<file path="src/rtl/alu_pkg.sv">
// ---------------------------------------------------------------------------
// alu_pkg
//   Shared definitions for the ALU issue controller: the ALU datapath width,
//   the opcode encodings understood by the gate-level ALU decoder and the
//   issue FSM state type.
// ---------------------------------------------------------------------------
package alu_pkg;

    localparam int ALU_W = 32;

    localparam logic [2:0] OP_AND = 3'd0;
    localparam logic [2:0] OP_OR  = 3'd1;
    localparam logic [2:0] OP_XOR = 3'd2;
    localparam logic [2:0] OP_NOT = 3'd3;
    localparam logic [2:0] OP_ADD = 3'd4;
    localparam logic [2:0] OP_SRL = 3'd5;
    localparam logic [2:0] OP_SLL = 3'd6;
    localparam logic [2:0] OP_RSV = 3'd7;

    typedef enum logic [1:0] {
        ST_IDLE,
        ST_LO,
        ST_HI,
        ST_RSP
    } state_t;

endpackage

</file>
<file path="src/rtl/alu_settle_cnt.sv">
// ---------------------------------------------------------------------------
// alu_settle_cnt
//   4-bit loadable down-counter that measures how long the ALU inputs have
//   been held stable. It counts down to zero and stays there.
//
// Ports:
//   clk       clock
//   rst       synchronous reset, active-high (counter -> 0)
//   load      load load_val this cycle (has priority over counting)
//   load_val  value to load
//   zero      counter currently equals zero
// ---------------------------------------------------------------------------
module alu_settle_cnt (
    input  logic       clk,
    input  logic       rst,
    input  logic       load,
    input  logic [3:0] load_val,
    output logic       zero
);

    logic [3:0] cnt;

    // NOTE: sequential state is updated with non-blocking assignments so every
    // register samples its inputs from the same pre-edge values.
    always_ff @(posedge clk) begin
        if (rst) begin
            cnt <= 4'd0;
        end else if (load) begin
            cnt <= load_val;
        end else if (cnt != 4'd0) begin
            cnt <= cnt - 4'd1;
        end
    end

    assign zero = (cnt == 4'd0);

endmodule

</file>
<file path="src/rtl/alu_issue_ctrl.sv">
// ---------------------------------------------------------------------------
// alu_issue_ctrl
//   Command front-end for the 32-bit gate-level ALU. A command is accepted
//   over a valid/ready handshake, the ALU inputs are registered and held for
//   SETTLE_CYCLES cycles, then the ALU result is sampled. Wide (64-bit)
//   commands run a second pass on the upper halves, chaining the carry for
//   ADD. The result is returned over a valid/ready response channel.
//
// Parameters:
//   SETTLE_CYCLES  cycles the ALU inputs are held before sampling (1..15)
//   OP_W           opcode width (fixed at 3, matches the ALU decoder)
//
// Ports:
//   clk, rst                    clock, synchronous active-high reset
//   cmd_valid/cmd_ready         command handshake
//   cmd_op, cmd_wide            opcode, 64-bit request
//   cmd_a, cmd_b, cmd_ci        operands and carry-in
//   rsp_valid/rsp_ready         response handshake
//   rsp_data, rsp_co, rsp_err   result, final carry (ADD only), illegal wide
//   alu_in1, alu_in2, alu_ci,
//   alu_a                       registered drive to the ALU
//   alu_out, alu_co             ALU FinalOut and CO
//
// Optional build macro ALU_ISSUE_CNT_EN adds:
//   op_count[31:0]   response handshakes, wrapping
//   err_count[15:0]  response handshakes with rsp_err set, saturating
// ---------------------------------------------------------------------------
module alu_issue_ctrl
    import alu_pkg::*;
#(
    parameter int SETTLE_CYCLES = 1,
    parameter int OP_W          = 3
) (
    input  logic                 clk,
    input  logic                 rst,
    input  logic                 cmd_valid,
    output logic                 cmd_ready,
    input  logic [OP_W-1:0]      cmd_op,
    input  logic                 cmd_wide,
    input  logic [2*ALU_W-1:0]   cmd_a,
    input  logic [2*ALU_W-1:0]   cmd_b,
    input  logic                 cmd_ci,
    output logic                 rsp_valid,
    input  logic                 rsp_ready,
    output logic [2*ALU_W-1:0]   rsp_data,
    output logic                 rsp_co,
    output logic                 rsp_err,
    output logic [ALU_W-1:0]     alu_in1,
    output logic [ALU_W-1:0]     alu_in2,
    output logic                 alu_ci,
    output logic [OP_W-1:0]      alu_a,
    input  logic [ALU_W-1:0]     alu_out,
    input  logic                 alu_co
`ifdef ALU_ISSUE_CNT_EN
    ,
    output logic [31:0]          op_count,
    output logic [15:0]          err_count
`endif
);

    localparam logic [3:0] SETTLE_LOAD = 4'(SETTLE_CYCLES - 1);

    state_t            state, state_nxt;
    logic              cnt_zero;
    logic              cnt_load;
    logic              rsp_fire;
    logic              is_add;

    // Latched command fields needed after the handshake.
    logic [OP_W-1:0]   op_q;
    logic              wide_q;   // wide request that really runs two passes
    logic              err_q;    // wide request for an op that cannot span 64 bits
    logic [ALU_W-1:0]  a_hi_q;
    logic [ALU_W-1:0]  b_hi_q;

    assign cmd_ready = (state == ST_IDLE);
    assign rsp_valid = (state == ST_RSP);
    assign rsp_fire  = rsp_valid && rsp_ready;
    assign is_add    = (op_q == OP_ADD);

    // Reload on accept and again when the low pass of a wide op hands over
    // to the high pass.
    assign cnt_load  = (cmd_ready && cmd_valid) ||
                       ((state == ST_LO) && cnt_zero && wide_q);

    alu_settle_cnt u_settle_cnt (
        .clk      (clk),
        .rst      (rst),
        .load     (cnt_load),
        .load_val (SETTLE_LOAD),
        .zero     (cnt_zero)
    );

    always_ff @(posedge clk) begin
        if (rst) begin
            state <= ST_IDLE;
        end else begin
            state <= state_nxt;
        end
    end

    // NOTE: state_nxt gets a default before the case so that every path
    // assigns it and no latch is inferred.
    always_comb begin
        state_nxt = state;
        case (state)
            ST_IDLE: if (cmd_valid) state_nxt = ST_LO;
            ST_LO:   if (cnt_zero)  state_nxt = wide_q ? ST_HI : ST_RSP;
            ST_HI:   if (cnt_zero)  state_nxt = ST_RSP;
            ST_RSP:  if (rsp_ready) state_nxt = ST_IDLE;
            default:                state_nxt = ST_IDLE;
        endcase
    end

    always_ff @(posedge clk) begin
        if (rst) begin
            alu_in1  <= '0;
            alu_in2  <= '0;
            alu_ci   <= 1'b0;
            alu_a    <= '0;
            rsp_data <= '0;
            rsp_co   <= 1'b0;
            rsp_err  <= 1'b0;
            op_q     <= '0;
            wide_q   <= 1'b0;
            err_q    <= 1'b0;
            a_hi_q   <= '0;
            b_hi_q   <= '0;
        end else begin
            case (state)
                ST_IDLE: begin
                    if (cmd_valid) begin
                        alu_in1 <= cmd_a[ALU_W-1:0];
                        alu_in2 <= cmd_b[ALU_W-1:0];
                        alu_a   <= cmd_op;
                        alu_ci  <= (cmd_op == OP_ADD) ? cmd_ci : 1'b0;
                        op_q    <= cmd_op;
                        wide_q  <= cmd_wide && (cmd_op < OP_SRL);
                        err_q   <= cmd_wide && (cmd_op >= OP_SRL);
                        a_hi_q  <= cmd_a[2*ALU_W-1:ALU_W];
                        b_hi_q  <= cmd_b[2*ALU_W-1:ALU_W];
                    end
                end
                ST_LO: begin
                    if (cnt_zero) begin
                        rsp_data <= {{ALU_W{1'b0}}, alu_out};
                        rsp_co   <= is_add && alu_co;
                        rsp_err  <= err_q;
                        if (wide_q) begin
                            // High pass: same opcode, carry chained for ADD.
                            alu_in1 <= a_hi_q;
                            alu_in2 <= b_hi_q;
                            alu_ci  <= is_add && alu_co;
                        end else begin
                            alu_in1 <= '0;
                            alu_in2 <= '0;
                            alu_ci  <= 1'b0;
                            alu_a   <= '0;
                        end
                    end
                end
                ST_HI: begin
                    if (cnt_zero) begin
                        rsp_data[2*ALU_W-1:ALU_W] <= alu_out;
                        rsp_co  <= is_add && alu_co;
                        alu_in1 <= '0;
                        alu_in2 <= '0;
                        alu_ci  <= 1'b0;
                        alu_a   <= '0;
                    end
                end
                default: ;
            endcase
        end
    end

`ifdef ALU_ISSUE_CNT_EN
    always_ff @(posedge clk) begin
        if (rst) begin
            op_count  <= 32'd0;
            err_count <= 16'd0;
        end else if (rsp_fire) begin
            op_count <= op_count + 32'd1;
            if (rsp_err && (err_count != 16'hFFFF)) begin
                err_count <= err_count + 16'd1;
            end
        end
    end
`endif

endmodule

</file>
<file path="config.mk">
export PLATFORM = ihp-sg13g2
export DESIGN_NAME = alu_issue_ctrl
export DESIGN_NICKNAME = d
export VERILOG_FILES = /design/src/rtl/alu_pkg.sv /design/src/rtl/alu_settle_cnt.sv /design/src/rtl/alu_issue_ctrl.sv
export SDC_FILE = /design/constraint.sdc
export NUM_CORES = 1
export LEC_CHECK = 0
export BUFFER_PORTS_ARGS = -buffer_cell sg13g2_buf_2
export CAP_MARGIN = 20
export CELL_PAD_IN_SITES_DETAIL_PLACEMENT = 1
export CELL_PAD_IN_SITES_GLOBAL_PLACEMENT = 1
export CORE_MARGIN = 20
export CORE_UTILIZATION = 44
export CTS_CLUSTER_DIAMETER = 40
export DETAILED_ROUTE_END_ITERATION = 8
export HOLD_SLACK_MARGIN = 0.08
export PLACE_DENSITY = 0.89
export SYNTH_ARGS = -nofsm -noshare
export SYNTH_HDL_FRONTEND = slang
export SYNTH_SLANG_ARGS = --single-unit
</file>
<file path="constraint.sdc">
create_clock -name clk -period 2.35 [get_ports clk]
set_clock_uncertainty 0.2 [all_clocks]
set_input_delay 0.1175 -clock clk [delete_from_list [all_inputs] [get_ports clk]]
set_output_delay 0.1175 -clock clk [all_outputs]
set_load 0.01 [all_outputs]
</file>
# [Word-level counts from Yosys, hierarchy flattened]
# Cells that the tools add are included.
[totals] reg_bits=209 in_bits=170 out_inout_bits=136 wordCells=78
[classes] eq_ne=10 muxes=29 n_addsub=1 n_reduce_logical=21 n_lt_le_gt_ge=2
[op_table] operator="2-to-1 mux 32 bit" count=8
[op_table] operator="one-hot mux 32 bit (3 select lines)" count=2
[op_table] operator="2-to-1 mux 64 bit" count=1
[op_table] operator="one-hot mux 32 bit (2 select lines)" count=1
[op_table] operator="2-to-1 mux 3 bit" count=4
[op_table] operator="one-hot mux 3 bit (3 select lines)" count=1
[op_table] operator="2-to-1 mux 2 bit" count=4
[op_table] operator="inequality test 2 bit, second input constant" count=4
[op_table] operator="one-hot mux 2 bit (4 select lines)" count=1
[op_table] operator="AND reduction 4 bit" count=2
[op_table] operator="== test 3 bit, second input constant" count=2
[op_table] operator="logical AND 1 bit" count=6
[op_table] operator="2-to-1 mux 1 bit" count=6
[op_table] operator="AND reduction 2 bit" count=3
[op_table] operator="AND reduction 5 bit" count=1
[op_table] operator="== test 2 bit, second input constant" count=2
[op_table] operator="zero test 4 bit" count=1
[op_table] operator="nonzero test 4 bit" count=1
[op_table] operator="OR reduction 2 bit" count=2
[op_table] operator="subtractor 4 x 1 -> 4 bit, second input constant" count=1
[op_table] operator=">= comparator 3 bit, second input constant" count=1
[op_table] operator="less-than comparator 3 bit, second input constant" count=1
[op_table] operator="one-hot mux 1 bit (3 select lines)" count=1
[op_table] operator="AND reduction 3 bit" count=1
[op_table] operator="6 further kinds" count=6

# [Logic depth before layout (Yosys ltp)]
# Gate-level depths: netlist of run 1.
[depth] word_depth=5 ltp_mapped=8 mapped_depth_nobuf=4

# [Hierarchy]
# A second synthesis of run 1 with hierarchy kept.
[unflattened] cells_unflattened=998 hier_area_um2=18084.7
[by_module_without_submodules] module="alu_issue_ctrl" n_inst=1 seq_area_each_um2=10042.7 cells_per_inst=973 area_each_um2=17671.0
[by_module_without_submodules] module="alu_settle_cnt" n_inst=1 seq_area_each_um2=196.0 cells_per_inst=25 area_each_um2=413.6

# [Least setup slack after synthesis of run 1]
# No wires, ideal clock.
[synth_path] kind="register to register" startpoint="register u_settle_cnt.cnt[0]" endpoint="register alu_in1[13]" setup_ns=0.138 slack_ns=1.032 n_path_buf=3 stages_incl_launch_ff=7 required_time_ns=2.012 arrival_ns=0.980 period_less_slack_ns=1.318 cell_sequence="dfrbpq_1 -> nor4_2 -> o21ai_1 -> buf_4 -> buf_8 -> buf_4 -> a221oi_1"
[synth_between] elab_chain_cells=3 word_cells_on_any_way=4 cone_classes="eq/ne (2); reduce/logical (2)"
[synth_rtl] item="start, declared" line="alu_settle_cnt.sv:21" text="logic [3:0] cnt;"
[synth_rtl] item="start signal, assigned" line="alu_settle_cnt.sv:29" text="cnt <= load_val;"
[synth_rtl] item="start signal, assigned" line="alu_settle_cnt.sv:31" text="cnt <= cnt - 4'd1;"
[synth_rtl] item="zero test 4 bit (*)" line="alu_settle_cnt.sv:35" text="assign zero = (cnt == 4'd0);"
[synth_rtl] item="inequality test 2 bit (no source line)"
[synth_rtl] item="AND reduction 4 bit (no source line) (*)"
[synth_rtl] item="end signal, assigned" line="alu_issue_ctrl.sv:133" text="alu_in1 <= cmd_a[ALU_W-1:0];"
[synth_rtl] item="end signal, assigned" line="alu_issue_ctrl.sv:151" text="alu_in1 <= a_hi_q;"
[synth_rtl] item="end, declared" line="alu_issue_ctrl.sv:48" text="output logic [ALU_W-1:0] alu_in1,"
# Every way passes the cells marked *; elsewhere a longest branch is shown, timed or not.
# A chain may end at the register's enable or synchronous reset.

# [Worst setup path after layout of run 1]
[layout_path] startpoint="register state[1]" endpoint="register wide_q"
[layout_between] elab_chain_cells=2
[layout_rtl] item="start, declared" line="alu_issue_ctrl.sv:63" text="state_t state, state_nxt;"
[layout_rtl] item="start signal, assigned" line="alu_issue_ctrl.sv:98" text="state <= state_nxt;"
[layout_rtl] item="zero test 2 bit" line="alu_issue_ctrl.sv:130" text="case (state)"
[layout_rtl] item="AND reduction 2 bit (no source line)"
[layout_rtl] item="end signal, assigned" line="alu_issue_ctrl.sv:138" text="wide_q <= cmd_wide && (cmd_op < OP_SRL);"
[layout_rtl] item="end, declared" line="alu_issue_ctrl.sv:71" text="logic wide_q;"
# No other way between the ends.

==> flow_summary.toml, run 1 <==
[run_status]
status = "finished, final reports clean"

[synthesis]
ys.flop_type = "dfrbpq_1"
synth_seq_cells = 209
synth_warnings = 1
syn-instance-count = 921
yosysUniqueCellTypes = 26
synth.cell_area_um2 = 16700
synth_top_cell_area_share = 0.611
synth.area.top_cells = "dfrbpq_1 (61%), nand2_1 (9.0%), a22oi_1 (6.3%), a221oi_1 (5.8%), a21oi_1 (5.6%)"
yosysTopAreaCell = "dfrbpq_1"
syn_avg_cell_area_um2 = 18.2
seq_area_frac_synth = 0.611

[global_route]
grt_overflow = 0
grt_max_degree = 9
grt_pass1_vias = 11200
antenna_found_initial = 0
grt_use_total = 0.165
grt_pass1_wl_um = 101000

[sta]
setup_violations = 0
rsz0062_at_grt = "false"
post-route-period-util = 0.941
period_minus_slack_ps = 2210
max-slew-margin-rel = 0.878
drv_fanout = 0
max_freq_mhz = 452
setup_tns_ps = 0
finalHoldViolCount = 0
tightest_slew_ps = 305
slew_viol_final = 0

[cells_and_area]
fin_area_um2 = 26900
nets = 1867
antenna_cells = 0
drive_gt1_frac = 0.230
layout_commonest_cell = "buf_2"
mostFrequentLayoutCells = "buf_2 (312), dfrbpq_1 (209), tiehi (209)"
area_delta_synth_final_pct = 60.6

[placed_design]
post-dp-hpwl_um = 37900
portBuffers = 305
finalWeightedCongestion = 0.581
dpl_cell_area_um2 = 21100

[clock_tree]
clock_latency_ps = 320
numCtsBuffers = 50
ctsLongestPathBuffers = 3
clkSinkCount = 209
postCtsSetupBuffers = 0
clkSlewWorstSetupHoldPaths_ps = 30
htree_num_levels = 3
cts_tree = "done"
root_buffer = "buf_8"
cts_resized = 0

[power_and_ir_drop]
combPwrFrac = 0.221
power.internal_mw = 11.2
power_density_nw_per_um2 = 575
power.static_leakage_nw = 661
power.switching_mw = 4.23
ir_drop_mv = 10.4
swShare = 0.274
p_clk_frac = 0.354
seq_power_share = 0.425

[detailed_routing]
drtIter0Drc = 1171
final_antenna_net_count = 0
vias = 11300
wl_per_cell_um = 40.9
wl_metal4_um = 7350
drc = 0
routed_wl_um = 70900
routed.top_layer = "Metal5"
wirelength_metal2_um = 38400
metal3WireLength_um = 25200
dr.pass1.iters = 5
viasPerCell = 6.52

[setup_path]
cp-end-kind = "register"
path_common_cell = "dlygate4sd3_1"
cp_cell_sequence = "nor2_1, and2_1, buf_2, nand3_1, dlygate4sd3_1, a21oi_1, dlygate4sd3_1"
cp.required_ps = 2350
critPathArrivalTime_ps = 2210
critical_path_class = "register to register"
crit_fanout = 8
cp-start-kind = "register"
crit_slowest_cell = "dlygate4sd3_1"
slowest_delay_ps = 400

[die]
n_tap_cell = 0
die_x_um = 235
design.die.area_um2 = 55300
ios = 306
start_util = 0.455
die_h_um = 235
core_area_um2 = 36800
fp-row-count = 50

[min_path]
hp-class = "register to register"

[job]
max_cap_viol_count = 0
layout make-up:
cell class                      instances  area, um2
Multi-Input combinational cell        609       5560
Tie cell                              209       1520
Clock buffer                           72       2830
Sequential cell                       209      10200
Clock inverter                         17        127
Timing Repair Buffer                  610       6580
Fill cell                            2197       9940
Inverter                                8       43.5
cell families after synthesis:
| group | after synthesis | share of synthesized area |
|---|---|---|
| and+or+nand+nor | 333 | 0.149 |
| AOI/OAI and AO/OA | 274 | 0.181 |
| DFF | 209 | 0.611 |
| buffers and inverters | 102 | 0.0565 |
| xor gates and xnor gates | 1 | 0.000867 |
| muxes | 1 | 0.00108 |
| other | 1 | 0.000433 |
repair_timing:
item                                    CTS  global route
endpoints found under the hold margin   205             0
hold buffers                            175             0
endpoints found under the setup margin    0             0
worst max-delay path, delay by kind of cell, from the launching register on:
kind / cells / cell delay [ps]
buffers and inverters: 3 / 1000
AND/OR/NAND/NOR: 3 / 590
flip-flops: 1 / 230
AO/OA/AOI/OAI: 1 / 80
stage by stage:
step                cells  utilization  power [mW]  worst slack (ps)  hold slack [ps]
floorplan            1129            -        8.09              1030             16.3
global placement     1470        0.572        9.22               661             78.2
detailed placement   1470        0.572        9.34               579             90.0
CTS                  1734        0.730        15.0               182              100
global route         1734        0.730        15.9              15.7              117
finish               1734        0.730        15.5               139              101
Yosys cell counts (2+ instances only):
cell / count
nor3_1: 3
and2_1: 6
nor2_1: 99
nand2_1: 207
nand3_1: 4
a21oi_1: 103
buf_4: 4
a22oi_1: 97
o21ai_1: 7
nor2b_1: 2
inv_1: 8
a221oi_1: 67
dfrbpq_1: 209
nor4_1: 5
nand2b_1: 2
buf_2: 42
buf_1: 41
buf_8: 7
state kept, by name, summed over array words and instances, names as in the netlist, 2 cells and up:
register	count
alu_in1	32
alu_in2	32
state	2
a_hi_q	32
rsp_data	64
alu_a	3
u_settle_cnt.cnt	4
b_hi_q	32
op_q	3
per-layer routing:
layer	vias up	track usage
Metal5	-	0
Metal4	4	0.0307
Metal3	791	0.201
Metal2	5672	0.463
Metal1	4840	-
final timing paths:
check        startpoint    endpoint  slack [ps]  cells after the start
max            state[1]      wide_q         140                      7
min          b_hi_q[10]  b_hi_q[10]         100                      2
max reg2reg    state[1]      wide_q         140                      7
min reg2reg  b_hi_q[10]  b_hi_q[10]         100                      2
power groups by stage:
stage               Clock, mW  Sequential, mW  Combinational, mW
finish                   5.47            6.57               3.42
global route             5.60            6.62               3.66
CTS                      5.35            6.49               3.15
detailed placement          0            6.50               2.85
global placement            0            6.47               2.76
floorplan                   0            6.53               1.55
(Power assumes the default switching activity.)
==> run 2: changes to the inputs <==
--- a/config.mk
+++ b/config.mk
@@ -13,8 +13,9 @@
 export CORE_UTILIZATION = 44
 export CTS_CLUSTER_DIAMETER = 40
 export DETAILED_ROUTE_END_ITERATION = 8
-export HOLD_SLACK_MARGIN = 0.08
 export PLACE_DENSITY = 0.89
+export RECOVER_POWER = 50
 export SYNTH_ARGS = -nofsm -noshare
 export SYNTH_HDL_FRONTEND = slang
 export SYNTH_SLANG_ARGS = --single-unit
+export TNS_END_PERCENT = 50
==> run 2 against run 1 <==
Largest power group unchanged. Final area down 1.2%. Via count down 0.92%. Critical path type unchanged. Routed wire length decreased by 2.3%. Worst setup slack improved by 64 ps. Sequential power about the same. Die area unchanged. Combinational power shrank 5%. Power shrank 1.5%. Register-to-register slack improved by 60 ps.
==> flow_summary.toml, run 2 (synthesis gave the netlist of run 1 again) <==
[setup_path]
timing.rr.start = "state[0]"
critPathArrivalTime_ps = 2140
path_common_cell = "buf_1"
cp-end-kind = "register"
critical_path.top_delay_family = "buffers and inverters"
critical_path_class = "register to register"
crit_fanout = 8
cp_cell_sequence = "nor2_1, nand2_1, buf_1, buf_1, buf_1, nand2_1, a21oi_1, dlygate4sd3_1"
crit_slowest_cell = "dlygate4sd3_1"
crit_start = "state[0]"
cp-start-kind = "register"
cp.required_ps = 2340
slowest_delay_ps = 390
crit_buf_inv = 4

[detailed_routing]
routed_wl_um = 69300
vias = 11200
final_antenna_net_count = 0
viasPerCell = 6.47
dr.pass1.iters = 5
drc = 0
drtIter0Drc = 1120
wl_per_cell_um = 40.0

[global_route]
grt_pass1_wl_um = 98500
grt_pass1_vias = 11100
grt_use_total = 0.162
grt_max_degree = 9
grt_overflow = 0
antenna_found_initial = 1

[clock_tree]
clock_latency_ps = 310
ctsLongestPathBuffers = 3
numCtsBuffers = 50
clkSinkCount = 209
htree_num_levels = 3
cts_tree = "done"
cts_resized = 0
clkSlewWorstSetupHoldPaths_ps = 30
root_buffer = "buf_8"

[sta]
slew_viol_final = 0
setup_violations = 0
tightest_slew_ps = 429
max_freq_mhz = 466
period_minus_slack_ps = 2150
post-route-period-util = 0.914
drv_fanout = 0
finalHoldViolCount = 0
hold_ws_ps = 26.6
fin_ws_ps = 202
max-slew-margin-rel = 0.829
rsz0062_at_grt = "false"
setup_tns_ps = 0

[cells_and_area]
nets = 1863
fin_area_um2 = 26600
largest_reg_flops = 64
multi_input_area_um2 = 5540
fillCellCount = 2289
area_delta_synth_final_pct = 58.6
mostFrequentLayoutCells = "buf_1 (261), dfrbpq_1 (209), tiehi (209)"
instances_no_fill = 1731
largest-register = "rsp_data"
drive_gt1_frac = 0.150
register_area_um2 = 10200
layout_commonest_cell = "buf_1"
postLayoutCoreUtil = 0.721

[die]
ios = 306
n_tap_cell = 0
die_h_um = 235
fp-row-count = 50
die_x_um = 235
start_util = 0.455
design.die.area_um2 = 55300
core_area_um2 = 36800

[placed_design]
finalWeightedCongestion = 0.581
place_ws_ps = 579
portBuffers = 305
dp.cells = 1470
dpl_cell_area_um2 = 21100
post-dp-hpwl_um = 37900

[min_path]
hp-start = "rst"
hp-class = "primary input to register"

[job]
max_cap_viol_count = 0

[power_and_ir_drop]
p_total_mw = 15.2
power_density_nw_per_um2 = 573
power.static_leakage_nw = 657
ir_drop_mv = 9.74

[run_status]
status = "finished, final reports clean"
==> run 2: cell count changes in the layout (fill, tap and decap cells not counted) <==
| cell | before | now |
|---|---|---|
| nor4_2 | 1 | 0 |
| antennanp | 0 | 1 |
| dlygate4sd3_1 | 175 | 171 |
| nor2b_1 | 2 | 3 |
| nor2b_2 | 1 | 0 |
| nor4_1 | 5 | 6 |
| buf_2 | 312 | 174 |
| buf_1 | 123 | 261 |
==> run 2: final cells by class <==
class | instances | share of cell area
Antenna cell | 1 | 0.000205
Sequential cell | 209 | 0.385
Clock buffer | 72 | 0.107
Tie cell | 209 | 0.0571
Timing Repair Buffer | 606 | 0.236
Multi-Input combinational cell | 609 | 0.209
Inverter | 8 | 0.00164
Clock inverter | 17 | 0.00478
==> run 2: report_power, final <==
group / internal, mW / switching, mW / total (mW)
Sequential: 6.11 / 0.448 / 6.55
Clock: 3.85 / 1.59 / 5.44
Combinational: 1.11 / 2.13 / 3.24
Total: 11.1 / 4.16 / 15.2
==> run 2: repair_timing <==
| action | in CTS | in global routing |
|---|---|---|
| hold buffers | 171 | 0 |
| hold endpoints to repair | 204 | 0 |
| setup buffers | 0 | 0 |
==> run 2: metal layers <==
layer	wire, um	vias up	global-route usage	part of all wire
Metal1	-	4816	-	-
Metal2	38000	5632	0.461	0.55
Metal5	22	-	0	0.00032
Metal4	6740	5	0.0251	0.097
Metal3	24500	750	0.196	0.35
==> run 2: path summary, 6_finish.rpt <==
kind	endpoint	slack (ps)	depth (start not counted)
max reg2reg	b_hi_q[15]	200	8
max	b_hi_q[15]	200	8
min	rsp_co	30	3
min reg2reg	b_hi_q[10]	100	2
==> run 2: worst reg2reg max path, stage delays in order, from the launching register on <==
cell,delay [ps]
dfrbpq_1,210
nor2_1,200
nand2_1,240
buf_1,210
buf_1,190
buf_1,200
nand2_1,110
a21oi_1,80
dlygate4sd3_1,390
